<file path="src/rtl/spi_slave.sv">
// SPI mode-0 slave, oversampled by the system clock.
// The SPI pins pass through 2-flop synchronizers plus an edge-detect stage.
// The shifters and the FSM all run in the clk domain, so spi_clk must stay
// high and low for at least 4 clk periods each.
// A one-word holding register supplies the next transmit word. A strobe
// reports each finished transaction.
module spi_slave #(
  parameter int TX_BITS = 8,
  parameter int RX_BITS = 8
) (
  input  logic                                 clk,
  input  logic                                 reset_n,
  input  logic                                 spi_clk,
  input  logic                                 spi_cs,
  input  logic                                 spi_mosi,
  output logic                                 spi_miso,
  output logic                                 spi_miso_oe,
  input  logic [TX_BITS-1:0]                   tx_data,
  input  logic                                 stb_wr,
  output logic                                 tx_full,
  output logic [RX_BITS-1:0]                   rx_data,
  output logic [$clog2(TX_BITS+RX_BITS):0]     rx_len,
  output logic                                 stb_rdy,
  output logic                                 tx_underrun
);

  localparam int LEN_W = $clog2(TX_BITS + RX_BITS) + 1;

  typedef enum logic [1:0] {
    WAIT_IDLE,
    IDLE,
    ACTIVE,
    DONE
  } state_t;

  state_t             state;
  logic [2:0]         cs_sync;    // [0] first flop, [2] edge-detect stage
  logic [2:0]         sclk_sync;
  logic [1:0]         mosi_sync;
  logic [1:0]         settle;     // counts the synchronizer flush after reset
  logic [TX_BITS-1:0] hold;
  logic [TX_BITS-1:0] tx_sh;
  logic [RX_BITS-1:0] rx_sh;
  logic [LEN_W-1:0]   bit_cnt;

  logic cs_fall, cs_rise, sclk_rise, sclk_fall, mosi_s;

  // Synchronize the SPI pins, resetting to the idle bus levels (cs high, clk low).
  // NOTE: sequential state uses non-blocking (<=) so every flop samples pre-edge values.
  always_ff @(posedge clk or negedge reset_n) begin
    if (!reset_n) begin
      cs_sync   <= 3'b111;
      sclk_sync <= 3'b000;
      mosi_sync <= 2'b00;
    end else begin
      cs_sync   <= {cs_sync[1:0], spi_cs};
      sclk_sync <= {sclk_sync[1:0], spi_clk};
      mosi_sync <= {mosi_sync[0], spi_mosi};
    end
  end

  // Compare the second and third stages. mosi_sync[1] is the same age as
  // sclk_sync[1], so it holds the bit the master put up for this edge.
  assign cs_fall   =  cs_sync[2]   & ~cs_sync[1];
  assign cs_rise   = ~cs_sync[2]   &  cs_sync[1];
  assign sclk_rise = ~sclk_sync[2] &  sclk_sync[1];
  assign sclk_fall =  sclk_sync[2] & ~sclk_sync[1];
  assign mosi_s    =  mosi_sync[1];

  // MISO is driven only while a transaction is active.
  assign spi_miso = spi_miso_oe & tx_sh[TX_BITS-1];

  // Transaction FSM together with its shifters, holding register and status flags.
  // NOTE: every register here, including the data holding register, is reset so
  // that nothing leaks out of the pads or status ports right after reset.
  always_ff @(posedge clk or negedge reset_n) begin
    if (!reset_n) begin
      state       <= WAIT_IDLE;
      settle      <= '0;
      hold        <= '0;
      tx_full     <= 1'b0;
      tx_underrun <= 1'b0;
      tx_sh       <= '0;
      rx_sh       <= '0;
      bit_cnt     <= '0;
      rx_data     <= '0;
      rx_len      <= '0;
      stb_rdy     <= 1'b0;
      spi_miso_oe <= 1'b0;
    end else begin
      stb_rdy <= 1'b0;
      if (settle != 2'd3) settle <= settle + 2'd1;

      case (state)
        // Until the synchronizers have flushed their reset values, cs reads
        // high no matter what the pin is doing. Waiting for a real cs-high
        // lets any transaction in flight at reset release pass unanswered.
        WAIT_IDLE: begin
          if (settle == 2'd3 && cs_sync[2]) state <= IDLE;
        end

        IDLE: begin
          if (cs_fall) begin
            state       <= ACTIVE;
            spi_miso_oe <= 1'b1;
            tx_sh       <= tx_full ? hold : '0;
            if (!tx_full) tx_underrun <= 1'b1;
            tx_full     <= 1'b0;
            rx_sh       <= '0;
            bit_cnt     <= '0;
          end
        end

        ACTIVE: begin
          if (cs_rise) begin
            state       <= DONE;
            spi_miso_oe <= 1'b0;
            tx_sh       <= '0;
            rx_data     <= rx_sh;
            rx_len      <= bit_cnt;
            stb_rdy     <= 1'b1;
          end else begin
            if (sclk_rise) begin
              rx_sh <= (rx_sh << 1) | RX_BITS'(mosi_s);
              if (bit_cnt != '1) bit_cnt <= bit_cnt + LEN_W'(1);
            end
            if (sclk_fall) tx_sh <= tx_sh << 1;
          end
        end

        DONE: state <= IDLE;

        default: state <= WAIT_IDLE;
      endcase

      // Placed after the FSM, so a write coinciding with the load overrides the
      // load's tx_full clear. The new word waits for the next transaction.
      if (stb_wr) begin
        hold        <= tx_data;
        tx_full     <= 1'b1;
        tx_underrun <= 1'b0;
      end
    end
  end

endmodule
</file>
<file path="config.mk">
export PLATFORM = ihp-sg13g2
export DESIGN_NAME = spi_slave
export DESIGN_NICKNAME = d
export VERILOG_FILES = /design/src/rtl/spi_slave.sv
export SDC_FILE = /design/constraint.sdc
export NUM_CORES = 1
export LEC_CHECK = 0
export BUFFER_PORTS_ARGS = -buffer_cell sg13g2_buf_2
export CAP_MARGIN = 25
export CELL_PAD_IN_SITES_DETAIL_PLACEMENT = 0
export CELL_PAD_IN_SITES_GLOBAL_PLACEMENT = 2
export CORE_MARGIN = 24
export CORE_UTILIZATION = 40
export CTS_CLUSTER_DIAMETER = 60
export DETAILED_ROUTE_END_ITERATION = 16
export GPL_ROUTABILITY_DRIVEN = 1
export PLACE_DENSITY = 0.9
export SLEW_MARGIN = 0
export SYNTH_ARGS = -nofsm -noshare
export SYNTH_HDL_FRONTEND = slang
export SYNTH_SLANG_ARGS = --single-unit
</file>
<file path="constraint.sdc">
create_clock -name clk -period 1.3 [get_ports clk]
set_input_delay 0.13 -clock clk [delete_from_list [all_inputs] [get_ports clk]]
set_output_delay 0.13 -clock clk [all_outputs]
set_load 0.05 [all_outputs]
</file>
== After elaboration in Yosys (flattened, before gate mapping) ==
Cells that the tools add are included.
Widths: inputs -> output; s select.
Operators by class
  add/subtract/negate cells: 2
  equal/unequal tests: 14
  mux-type cells: 30
  bitwise logic cells: 10
  reductions and logical operators: 13
Operator list (count)
  $mux 8: 7
  $pmux 8 s2: 2
  $mux 5: 4
  $ne 2x2->1 const B: 8
  $reduce_and 3->1: 4
  $mux 1: 11
  $pmux 5 s2: 1
  $or 8x1->8: 1
  $pmux 2 s4: 1
  $eq 2x2->1 const B: 3
  $mux 2: 3
  $reduce_bool 2->1: 3
  $add 5x1->5 const B: 1
  $and 1x1->1: 5
  $ne 5x5->1 const B: 1
  $reduce_and 5->1: 1
  $not 1->1: 4
  $reduce_and 2->1: 2
  $reduce_and 4->1: 1
  $ne 3x3->1 const B: 1
  $add 2x1->2 const B: 1
  $eq 2x1->1 const B: 1
  $logic_not 2->1: 1
  $pmux 1 s2: 1
  $logic_and 1x1->1: 1
Word-level totals
  flip-flop bits (word level): 58
  input bits: 14
  output and inout bits: 18
  word-level logic and storage cells: 84

== Logic depth before layout (Yosys ltp) ==
Gate-level depths: netlist (run 1).
  depth in word-level cells: 5
  gate-level depth with buffers: 6
  depth with buffers taken out: 4

== Least setup slack after synthesis (run 1) ==
No wires, ideal clock.
  path kind: register -> register
  from: register state[1]
  to: register tx_sh[1]
  library setup time: 122 ps
  data arrival time: 782 ps
  data required time: 1178 ps
  path slack: 396 ps
  stages on the path, launching flop included: 7
  path buffers: 2
  period minus slack after synthesis: 904 ps
  cells stage by stage: dfrbpq_1 > nor2_2 > nand3_1 > buf_1 > and2_1 > buf_4 > mux2_1
On the way
  longest elaborated chain between the ends: 3
  elaborated cells between the ends (all ways): 7
  classes of those cells: 4 x eq/ne; 1 x mux; 2 x reduce/logical
RTL lines
  from (decl): line 36  | state_t state;
  from (signal assigned): line 78  | state <= WAIT_IDLE;
  from (signal assigned): line 99  | if (settle == 2'd3 && cs_sync[2]) state <= IDLE;
  from (signal assigned): line 104  | state <= ACTIVE;
  $eq 2x2->1 / $eq 2x1->1 (equally long branches): line 94  | case (state)
  $ne 3x3->1 (no line), or another cell as far along
  $reduce_and 3->1 (no line)
  to (signal assigned): line 106  | tx_sh <= tx_full ? hold : '0;
  to (signal assigned): line 127  | if (sclk_fall) tx_sh <= tx_sh << 1;
  to (decl): line 42  | logic [TX_BITS-1:0] tx_sh;
Parallel ways exist; a longest one is shown, timed or not.
A chain may end at the register's enable or synchronous reset.

== Final worst setup path (run 1) ==
  from: register cs_sync[2]
  to: register rx_sh[3]
On the way
  longest elaborated chain between the ends: 4
  elaborated cells between the ends (all ways): 6
  classes of those cells: 2 x eq/ne; 3 x bitwise; 1 x reduce/logical
RTL lines
  from (decl): line 37  | logic [2:0] cs_sync;
  from (signal assigned): line 56  | cs_sync <= {cs_sync[1:0], spi_cs};
  $not 1->1: line 65  | assign cs_rise = ~cs_sync[2] & cs_sync[1];
  $and 1x1->1: line 65
  $ne 2x2->1 (no line)
  $reduce_and 4->1 (no line) *
  to (signal assigned): line 124  | rx_sh <= (rx_sh << 1) | RX_BITS'(mosi_s);
  to (decl): line 43  | logic [RX_BITS-1:0] rx_sh;
Every way passes the cells marked *; elsewhere a longest branch is shown, timed or not.

==> impl_metrics.ini, run 1 <==
[status]
status = finished with violations
violations = fanout limit

[clocking]
cts_setup_buffers = 0
cts_tree = built
clk_pin_slew_worst_paths_ns = 0.03
post_cts_resized = 0
clk_path_buf_depth = 2
hold_buffers = 12
htreeDepth = 4
clock-sinks = 58
cts_buffers = 17
worstSkewPairLatency_ns = 0.33
cts_root_buffer = buf_4

[power_and_ir_drop]
finalPower_w = 0.00490
vdd_drop_max_v = 0.00762
p_leak_nw = 362
power.density_nw_per_um2 = 915

[final_layout]
fillers = 601
drive_above_1_share = 0.205
nNetsFinal = 298
diodes = 0
syn2layout_area_growth_pct = 22.6
post_layout_nonfiller_instances = 288

[worst_setup_path]
cp-end-kind = flop
crit_type = flop to flop
crit_buf_inv = 1
r2r_slack_ns = 0.21
worst_setup_path_start_kind = flop
cp_slowest_stage_delay_ns = 0.22
cp_slowest_cell = dfrbpq_1
cp.required_ns = 1.49
worst-path-max-fanout = 8
cp_top_family = simple AND/OR/NAND/NOR gates
arrival_ns = 1.28
worstPathCellList = nor2b_2 -> or3_2 -> buf_1 -> nand3_1 -> o21ai_1

[yosys]
synth_common_cells = dfrbpq_1, o21ai_1, inv_1, mux2_1, nand3_1
syn_nets = 220
synth_flop_cell = dfrbpq_1
synth_area_per_cell_um2 = 21.2
yosysSeqAreaShare = 0.650
synth_cells = 206
synth.most_common_cell = dfrbpq_1
synthTopCellsByArea = dfrbpq_1, mux2_1, o21ai_1
synth_top_cell_by_area = dfrbpq_1
ys_types = 30
synth-seq-cells = 58
ys_warn_count = 1
synth_top_area_share = 0.650
syn_area_um2 = 4370

[route]
vias = 1599
viasPerCell = 5.55
drt-initial-drc-count = 54
drcViolationCount = 0
drt-total-wl_mm = 6.30
firstDrtPassIters = 4
wl_per_cell_um = 21.9
detail-route-antenna-nets = 0

[sta]
slew-limit-headroom = 0.911
skew_ns = 0.00661
fmax_mhz = 919
rsz0062_at_grt = false
drv_fanout = 1
tns_ns = 0
finalHoldViolCount = 0
drv_slew = 0
period_share = 0.837
hold_ws_ns = 0.192
setup_ws_ns = 0.211
layout_min_cycle_time_ns = 1.09
worstMarginPinSlew_ns = 0.223
setup_viol = 0

[floorplanning]
nWellTaps = 0
core_um2 = 10600
die_h_um = 153
die-width_um = 153
die_area_um2 = 23300
initial_core_util = 0.411
num_rows = 27
ios = 32

[flow_run]
maxCapViolCount = 0

[global_route]
antenna_found_initial = 0
grtUsageTotal = 0.0403
overflow = 0
grt_max_degree = 17
grt_pass1_wl_mm = 10.4
grt_pass1_vias = 1743

[min_path]
hold_path_class = flop to flop

[placement]
io_buffers = 31
dp_slack_ns = 0.226
gp_congestion = 0.476
dpl.hpwl_mm = 4.72
dp_cells = 252
## registers in the layout, summed over array words and instances (netlist names)
register	count
tx_sh	8
rx_len	5
bit_cnt	5
state	2
settle	2
rx_sh	8
stb_rdy	1
rx_data	8
hold	8
spi_miso_oe	1
sclk_sync	3
cs_sync	3
tx_underrun	1
mosi_sync	2
tx_full	1
## layout by cell type, fill, tap and decap left out, types with 4 or more instances in the layout
master	synthesis	routed
mux2_1	21	21
o21ai_1	29	29
buf_8	1	16
nand3_1	21	21
a21oi_1	4	4
nand2_1	10	10
dlygate4sd3_1	0	13
dfrbpq_1	58	58
inv_1	23	29
buf_1	4	23
buf_2	2	33
## report_power, final
part           switching, W  internal (W)
clock              0.000501      0.000939
sequential         0.000110       0.00273
combinational      0.000337      0.000286
## kinds of logic after synthesis
kind of cell | Yosys count | synth area share
buffers and inverters | 33 | 0.0548
multiplexers | 21 | 0.0872
AND/OR/NAND/NOR | 55 | 0.123
AO/OA/AOI/OAI | 39 | 0.0847
flip-flops | 58 | 0.650
## cell type report
type	count	area, µm²	share of cell area
sequential	58	2840	0.530
multi-input combinational	115	1290	0.241
timing repair buffer	69	679	0.127
clock buffer	17	392	0.0731
inverter	23	125	0.0234
clock inverter	6	32.7	0.00609
## layer usage
metal / GRT usage / wire (µm) / up-vias
Metal1: - / - / 906
Metal2: 0.101 / 3350 / 686
Metal3: 0.0646 / 2940 / 7
Metal4: 0 / 17 / 0
Metal5: 0 / 0 / -
## worst register-to-register path: cells and delay by family (launching register included)
| kind | cells | stage delay [ns] |
|---|---|---|
| AND/OR/NAND/NOR | 3 | 0.51 |
| flip-flops | 1 | 0.22 |
| buffers and inverters | 1 | 0.16 |
| AO/OA/AOI/OAI | 1 | 0.06 |
## worst paths after layout
path                         startpoint           end  cells after the start
min in group asynchronous       reset_n    bit_cnt[2]                      2
setup / recovery             cs_sync[2]      rx_sh[3]                      5
hold reg to reg            sclk_sync[0]  sclk_sync[1]                      0
hold / removal             sclk_sync[0]  sclk_sync[1]                      0
max in group asynchronous       reset_n    cs_sync[1]                      4
setup reg to reg             cs_sync[2]      rx_sh[3]                      5
## through the flow
stage / area, µm² / util
2_1_floorplan: 4370 / -
5_1_grt: 5360 / 0.504
3_5_place_dp: 4720 / 0.444
4_1_cts: 5340 / 0.503
6_report: 5360 / 0.504
3_3_place_gp: 4720 / 0.444
Note: power is estimated with default switching activity, not from simulation.
==> run 2: changes to the inputs <==
--- a/config.mk
+++ b/config.mk
@@ -10,11 +10,11 @@
 export CELL_PAD_IN_SITES_DETAIL_PLACEMENT = 0
 export CELL_PAD_IN_SITES_GLOBAL_PLACEMENT = 2
 export CORE_MARGIN = 24
-export CORE_UTILIZATION = 40
+export CORE_UTILIZATION = 36
 export CTS_CLUSTER_DIAMETER = 60
 export DETAILED_ROUTE_END_ITERATION = 16
 export GPL_ROUTABILITY_DRIVEN = 1
-export PLACE_DENSITY = 0.9
+export PLACE_DENSITY = 0.86
 export SLEW_MARGIN = 0
 export SYNTH_ARGS = -nofsm -noshare
 export SYNTH_HDL_FRONTEND = slang
==> constraint.sdc (replaced) <==
create_clock -name clk -period 0.9 [get_ports clk]
set_input_delay 0.09 -clock clk [delete_from_list [all_inputs] [get_ports clk]]
set_output_delay 0.09 -clock clk [all_outputs]
set_load 0.05 [all_outputs]
==> impl_metrics.ini, run 2 (same netlist as run 1, synthesis figures left out) <==
[final_layout]
layout_common_cells = dfrbpq_1, buf_2, o21ai_1
seqCellArea_um2 = 2850
drive_above_1_share = 0.297
syn2layout_area_growth_pct = 32.9
fillers = 660
finalInstanceArea_um2 = 5810
final_common_cell = dfrbpq_1
diodes = 0
post_layout_nonfiller_instances = 317
nNetsFinal = 318
multi_input_area_um2 = 1300

[status]
status = finished with violations
violations = fanout limit, setup timing

[clocking]
cts_buffers = 17
htreeDepth = 4
cts_tree = built
clk_path_buf_depth = 2
worstSkewPairLatency_ns = 0.33
cts_root_buffer = buf_4
clock-sinks = 58
clk_pin_slew_worst_paths_ns = 0.03

[sta]
rsz0062_at_grt = true
skew_ns = 0.00881
setup_viol = 16
drv_slew = 0
worstMarginPinSlew_ns = 0.191
setup_ws_ns = -0.0185
drv_fanout = 1
period_share = 1.02
layout_min_cycle_time_ns = 0.918
fmax_mhz = 1090
slew-limit-headroom = 0.924
finalHoldViolCount = 0

[floorplanning]
num_rows = 28
die-width_um = 158
ios = 32
die_h_um = 158
die_area_um2 = 25000
nWellTaps = 0
core_um2 = 11600
initial_core_util = 0.376

[power_and_ir_drop]
p_leak_nw = 407
power.density_nw_per_um2 = 1290
vdd_drop_max_v = 0.0193

[worst_setup_path]
worstPathCellList = nor2b_2 -> buf_1 -> o21ai_1 -> and2_2 -> mux2_1
cp.required_ns = 1.11
reg2regPathDepth = 5
cp_slowest_cell = and2_2
worst-path-max-fanout = 8
cp_slowest_stage_delay_ns = 0.19
crit_type = flop to flop
cp-end-kind = flop
worst_setup_path_start_kind = flop
arrival_ns = 1.13

[global_route]
grt_pass1_vias = 1838
grtUsageTotal = 0.0410
grt_max_degree = 17
antenna_found_initial = 0
grt_pass1_wl_mm = 11.0
overflow = 0

[placement]
gp_congestion = 0.474
dpl.hpwl_mm = 4.77
io_buffers = 31
postPlaceCellArea_um2 = 4900
dp_cells = 260

[route]
drcViolationCount = 0
viasPerCell = 5.36
vias = 1700
wl_per_cell_um = 21.3
firstDrtPassIters = 4
drt-initial-drc-count = 79
detail-route-antenna-nets = 0
drt-total-wl_mm = 6.75

[flow_run]
maxCapViolCount = 0

[min_path]
hold_path_class = input pin to asynchronous set/reset pin
-- run 2: cell type report --
type,count,area share
clock buffers,26,0.0787
clock inverters,6,0.00562
inverters,23,0.0219
multi-input cells,115,0.225
flip-flops and latches,58,0.490
repair buffers,89,0.179
-- run 2: path summary, 6_finish.rpt --
check / start / endpoint / slack (ns)
max: cs_sync[2] / tx_sh[7] / -0.02
min: reset_n / mosi_sync[0] / 0.03
max reg2reg: cs_sync[2] / tx_sh[7] / -0.02
min reg2reg: sclk_sync[0] / sclk_sync[1] / 0.19
max in group asynchronous: reset_n / cs_sync[1] / 0.58
min in group clk: sclk_sync[0] / sclk_sync[1] / 0.19
-- run 2: per-stage QoR --
| step | TNS (ns) | setup WS (ns) | utilization | hold WS (ns) | total power (W) |
|---|---|---|---|---|---|
| 2_1_floorplan | 0 | 0.0160 | - | 0.122 | 0.00477 |
| 3_3_place_gp | -0.165 | -0.0294 | 0.421 | 0.182 | 0.00509 |
| 3_5_place_dp | -0.387 | -0.0303 | 0.421 | 0.182 | 0.00511 |
| 4_1_cts | -0.0717 | -0.0191 | 0.487 | 0.0370 | 0.00743 |
| 5_1_grt | -1.79 | -0.0944 | 0.499 | 0.00539 | 0.00779 |
| 6_report | -0.159 | -0.0185 | 0.499 | 0.0305 | 0.00747 |
-- run 2: per-layer routing --
layer,vias to the layer above,global-route usage,wire [µm]
Metal5,-,0,0
Metal4,0,0,24
Metal3,7,0.0658,3070
Metal2,736,0.102,3650
Metal1,957,-,-
-- run 2: timing repair --
item,CTS,global route
resized for setup,11,18
setup buffers,6,8
setup endpoints to repair,27,38
pin swaps,6,15
endpoints found under the hold margin,13,0
cloned,0,0
hold buffers,12,0
-- run 2: where the power goes --
part	internal [W]	switching [W]
combinational	0.000573	0.000570
clock	0.00147	0.000769
sequential	0.00395	0.000138
-- run 2: worst max-delay path, delay by kind of cell (launching register included) --
kind | cells | cell delay [ns]
buf+inv | 1 | 0.07
simple gates | 2 | 0.29
mux | 1 | 0.18
flops | 1 | 0.18
compound gates | 1 | 0.08
==> run 3: changes to the inputs <==
--- a/config.mk
+++ b/config.mk
@@ -5,16 +5,17 @@
 export SDC_FILE = /design/constraint.sdc
 export NUM_CORES = 1
 export LEC_CHECK = 0
+export ABC_AREA = 1
 export BUFFER_PORTS_ARGS = -buffer_cell sg13g2_buf_2
 export CAP_MARGIN = 25
 export CELL_PAD_IN_SITES_DETAIL_PLACEMENT = 0
 export CELL_PAD_IN_SITES_GLOBAL_PLACEMENT = 2
 export CORE_MARGIN = 24
-export CORE_UTILIZATION = 36
+export CORE_UTILIZATION = 35
 export CTS_CLUSTER_DIAMETER = 60
 export DETAILED_ROUTE_END_ITERATION = 16
 export GPL_ROUTABILITY_DRIVEN = 1
-export PLACE_DENSITY = 0.86
+export PLACE_DENSITY = 0.88
 export SLEW_MARGIN = 0
 export SYNTH_ARGS = -nofsm -noshare
 export SYNTH_HDL_FRONTEND = slang
==> impl_metrics.ini, run 3 <==
[route]
drt-initial-drc-count = 58
vias = 1863
drcViolationCount = 0
drt-total-wl_mm = 7.28
detail-route-antenna-nets = 0
wl_per_cell_um = 20.4
viasPerCell = 5.22
firstDrtPassIters = 4

[worst_setup_path]
worstPathCellList = inv_4 -> nand2_2 -> buf_1 -> nand2_2 -> buf_8 -> o21ai_1 -> nand2_1 -> nand2_1
crit_type = flop to flop
worst_r2r_endpoint = tx_sh[7]
cp_slowest_stage_delay_ns = 0.21
worstReg2RegStart = state[0]
worst_setup_path_start_kind = flop
cp-end-kind = flop
path_depth = 8
worst-path-max-fanout = 8
cp.required_ns = 1.11
cp_top_family = simple AND/OR/NAND/NOR gates
cp_slowest_cell = dfrbpq_2
crit_buf_inv = 3
arrival_ns = 1.09
endpoint = tx_sh[7]
r2r_slack_ns = 0.01
critPathLaunch = state[0]
reg2regPathDepth = 8

[global_route]
grt_pass1_wl_mm = 11.7
overflow = 0
antenna_found_initial = 0
grt_pass1_vias = 1933
grtUsageTotal = 0.0408
grt_max_degree = 17

[sta]
rsz0062_at_grt = true
skew_ns = 0.00511
tns_ns = 0
slew-limit-headroom = 0.922
drv_fanout = 1
finalHoldViolCount = 0
period_share = 0.986
hold_ws_ns = 0.0913
layout_min_cycle_time_ns = 0.887
drv_slew = 0
worstMarginPinSlew_ns = 0.195
setup_viol = 0
fmax_mhz = 1130

[final_layout]
final_common_cell = nand2_1
fillers = 696
syn2layout_area_growth_pct = 32.9
nNetsFinal = 367
seqCellArea_um2 = 2850
diodes = 0
multi_input_area_um2 = 1300
finalInstanceArea_um2 = 5800
drive_above_1_share = 0.252
layout_common_cells = nand2_1, dfrbpq_1, buf_2

[clocking]
cts_buffers = 17
clock-sinks = 58
clk_path_buf_depth = 2
clk_pin_slew_worst_paths_ns = 0.03
cts_root_buffer = buf_4
cts_tree = built
htreeDepth = 4
worstSkewPairLatency_ns = 0.33

[status]
status = finished with violations
violations = fanout limit

[yosys]
syn_area_um2 = 4360
synth_cells = 248
synth.area.mux_share = 0.0125
synthTopCellsByArea = dfrbpq_1, nand2_1, o21ai_1
syn_nets = 262
ys_types = 20
synth_compound_area_frac = 0.0828
synth_top_area_share = 0.651
synth.most_common_cell = nand2_1
synth_xor_area_frac = 0
yosysSeqAreaShare = 0.651
ys_warn_count = 1
synth_flop_cell = dfrbpq_1
synth_top_cell_by_area = dfrbpq_1
synth-simple-area-share = 0.194
synth_area_per_cell_um2 = 17.6
synth_common_cells = nand2_1, dfrbpq_1, o21ai_1, inv_1, nand3_1
synth_comb_area_leader = simple AND/OR/NAND/NOR gates
synth-seq-cells = 58

[floorplanning]
initial_core_util = 0.370
ios = 32
nWellTaps = 0
core_um2 = 11800
num_rows = 28
die-width_um = 160
die_area_um2 = 25500
die_h_um = 160

[flow_run]
maxCapViolCount = 0

[placement]
gp_congestion = 0.491
postPlaceCellArea_um2 = 4930
io_buffers = 31
dpl.hpwl_mm = 5.19

[power_and_ir_drop]
vdd_drop_max_v = 0.0168
p_leak_nw = 412
finalPower_w = 0.00718
power.density_nw_per_um2 = 1240

[min_path]
hold_path_class = input pin to asynchronous set/reset pin
## run 3: changes by cell type in the layout (fill, tap and decap cells not counted), moves of 6 or more
| cell | previous run | this run |
|---|---|---|
| buf_2 | 45 | 36 |
| inv_1 | 28 | 34 |
| mux2_1 | 21 | 3 |
| nand2_1 | 9 | 66 |
| nor2_1 | 2 | 9 |
## run 3: logic make-up (layout without fill, tap and decap cells)
family,after synthesis,count (layout)
AO/OA/AOI/OAI,39,39
buffers and inverters,39,148
flip-flops,58,58
multiplexers,3,3
AND/OR/NAND/NOR,109,109
## run 3: power by group
part | internal [W] | switching (W)
Clock | 0.00135 | 0.000738
Combinational | 0.000461 | 0.000590
Sequential | 0.00391 | 0.000127
## run 3: stage by stage
stage          utilization  instances  setup slack, ns
6_report             0.492        357           0.0126
5_1_grt              0.492        357          -0.0458
4_1_cts              0.475        345          -0.0104
3_5_place_dp         0.419        307          -0.0156
3_3_place_gp         0.419        307          -0.0206
2_1_floorplan            -        248           0.0195
## run 3: cell type report
| class | count | share of cell area |
|---|---|---|
| Inverter | 33 | 0.0338 |
| Multi-Input combinational cell | 151 | 0.225 |
| Clock buffer | 17 | 0.0676 |
| Sequential cell | 58 | 0.492 |
| Timing Repair Buffer | 92 | 0.176 |
| Clock inverter | 6 | 0.00564 |
## run 3: how the worst min path moves through the flow
stage	endpoint	slack (ns)	cells after the start
after floorplan	mosi_sync[0]	0.12	0
after global placement	sclk_sync[0]	0.18	1
after detailed placement	sclk_sync[0]	0.18	1
after CTS	hold[2]	0.08	4
after global routing	hold[5]	0.08	2
final	hold[5]	0.09	2
## run 3: what timing repair did
action | CTS | global route
hold buffers | 13 | 0
setup buffers | 2 | 12
pin swaps | 1 | 8
resized for setup | 2 | 24
setup endpoints to repair | 11 | 32
hold endpoints to repair | 11 | 0
## run 3: worst register-to-register path, stage by stage, from the launching register on
cell and delay [ns]:
dfrbpq_2 0.21, inv_4 0.03, nand2_2 0.06, buf_1 0.10, nand2_2 0.06, buf_8 0.09, o21ai_1 0.10, nand2_1 0.08
nand2_1 0.04
## run 3: metal layers
metal   vias to the layer above  wire length (µm)  track usage
Metal5                        -                 0            0
Metal4                        0               118            0
Metal3                       23              3280       0.0698
Metal2                      790              3880       0.0959
Metal1                     1050                 -            -
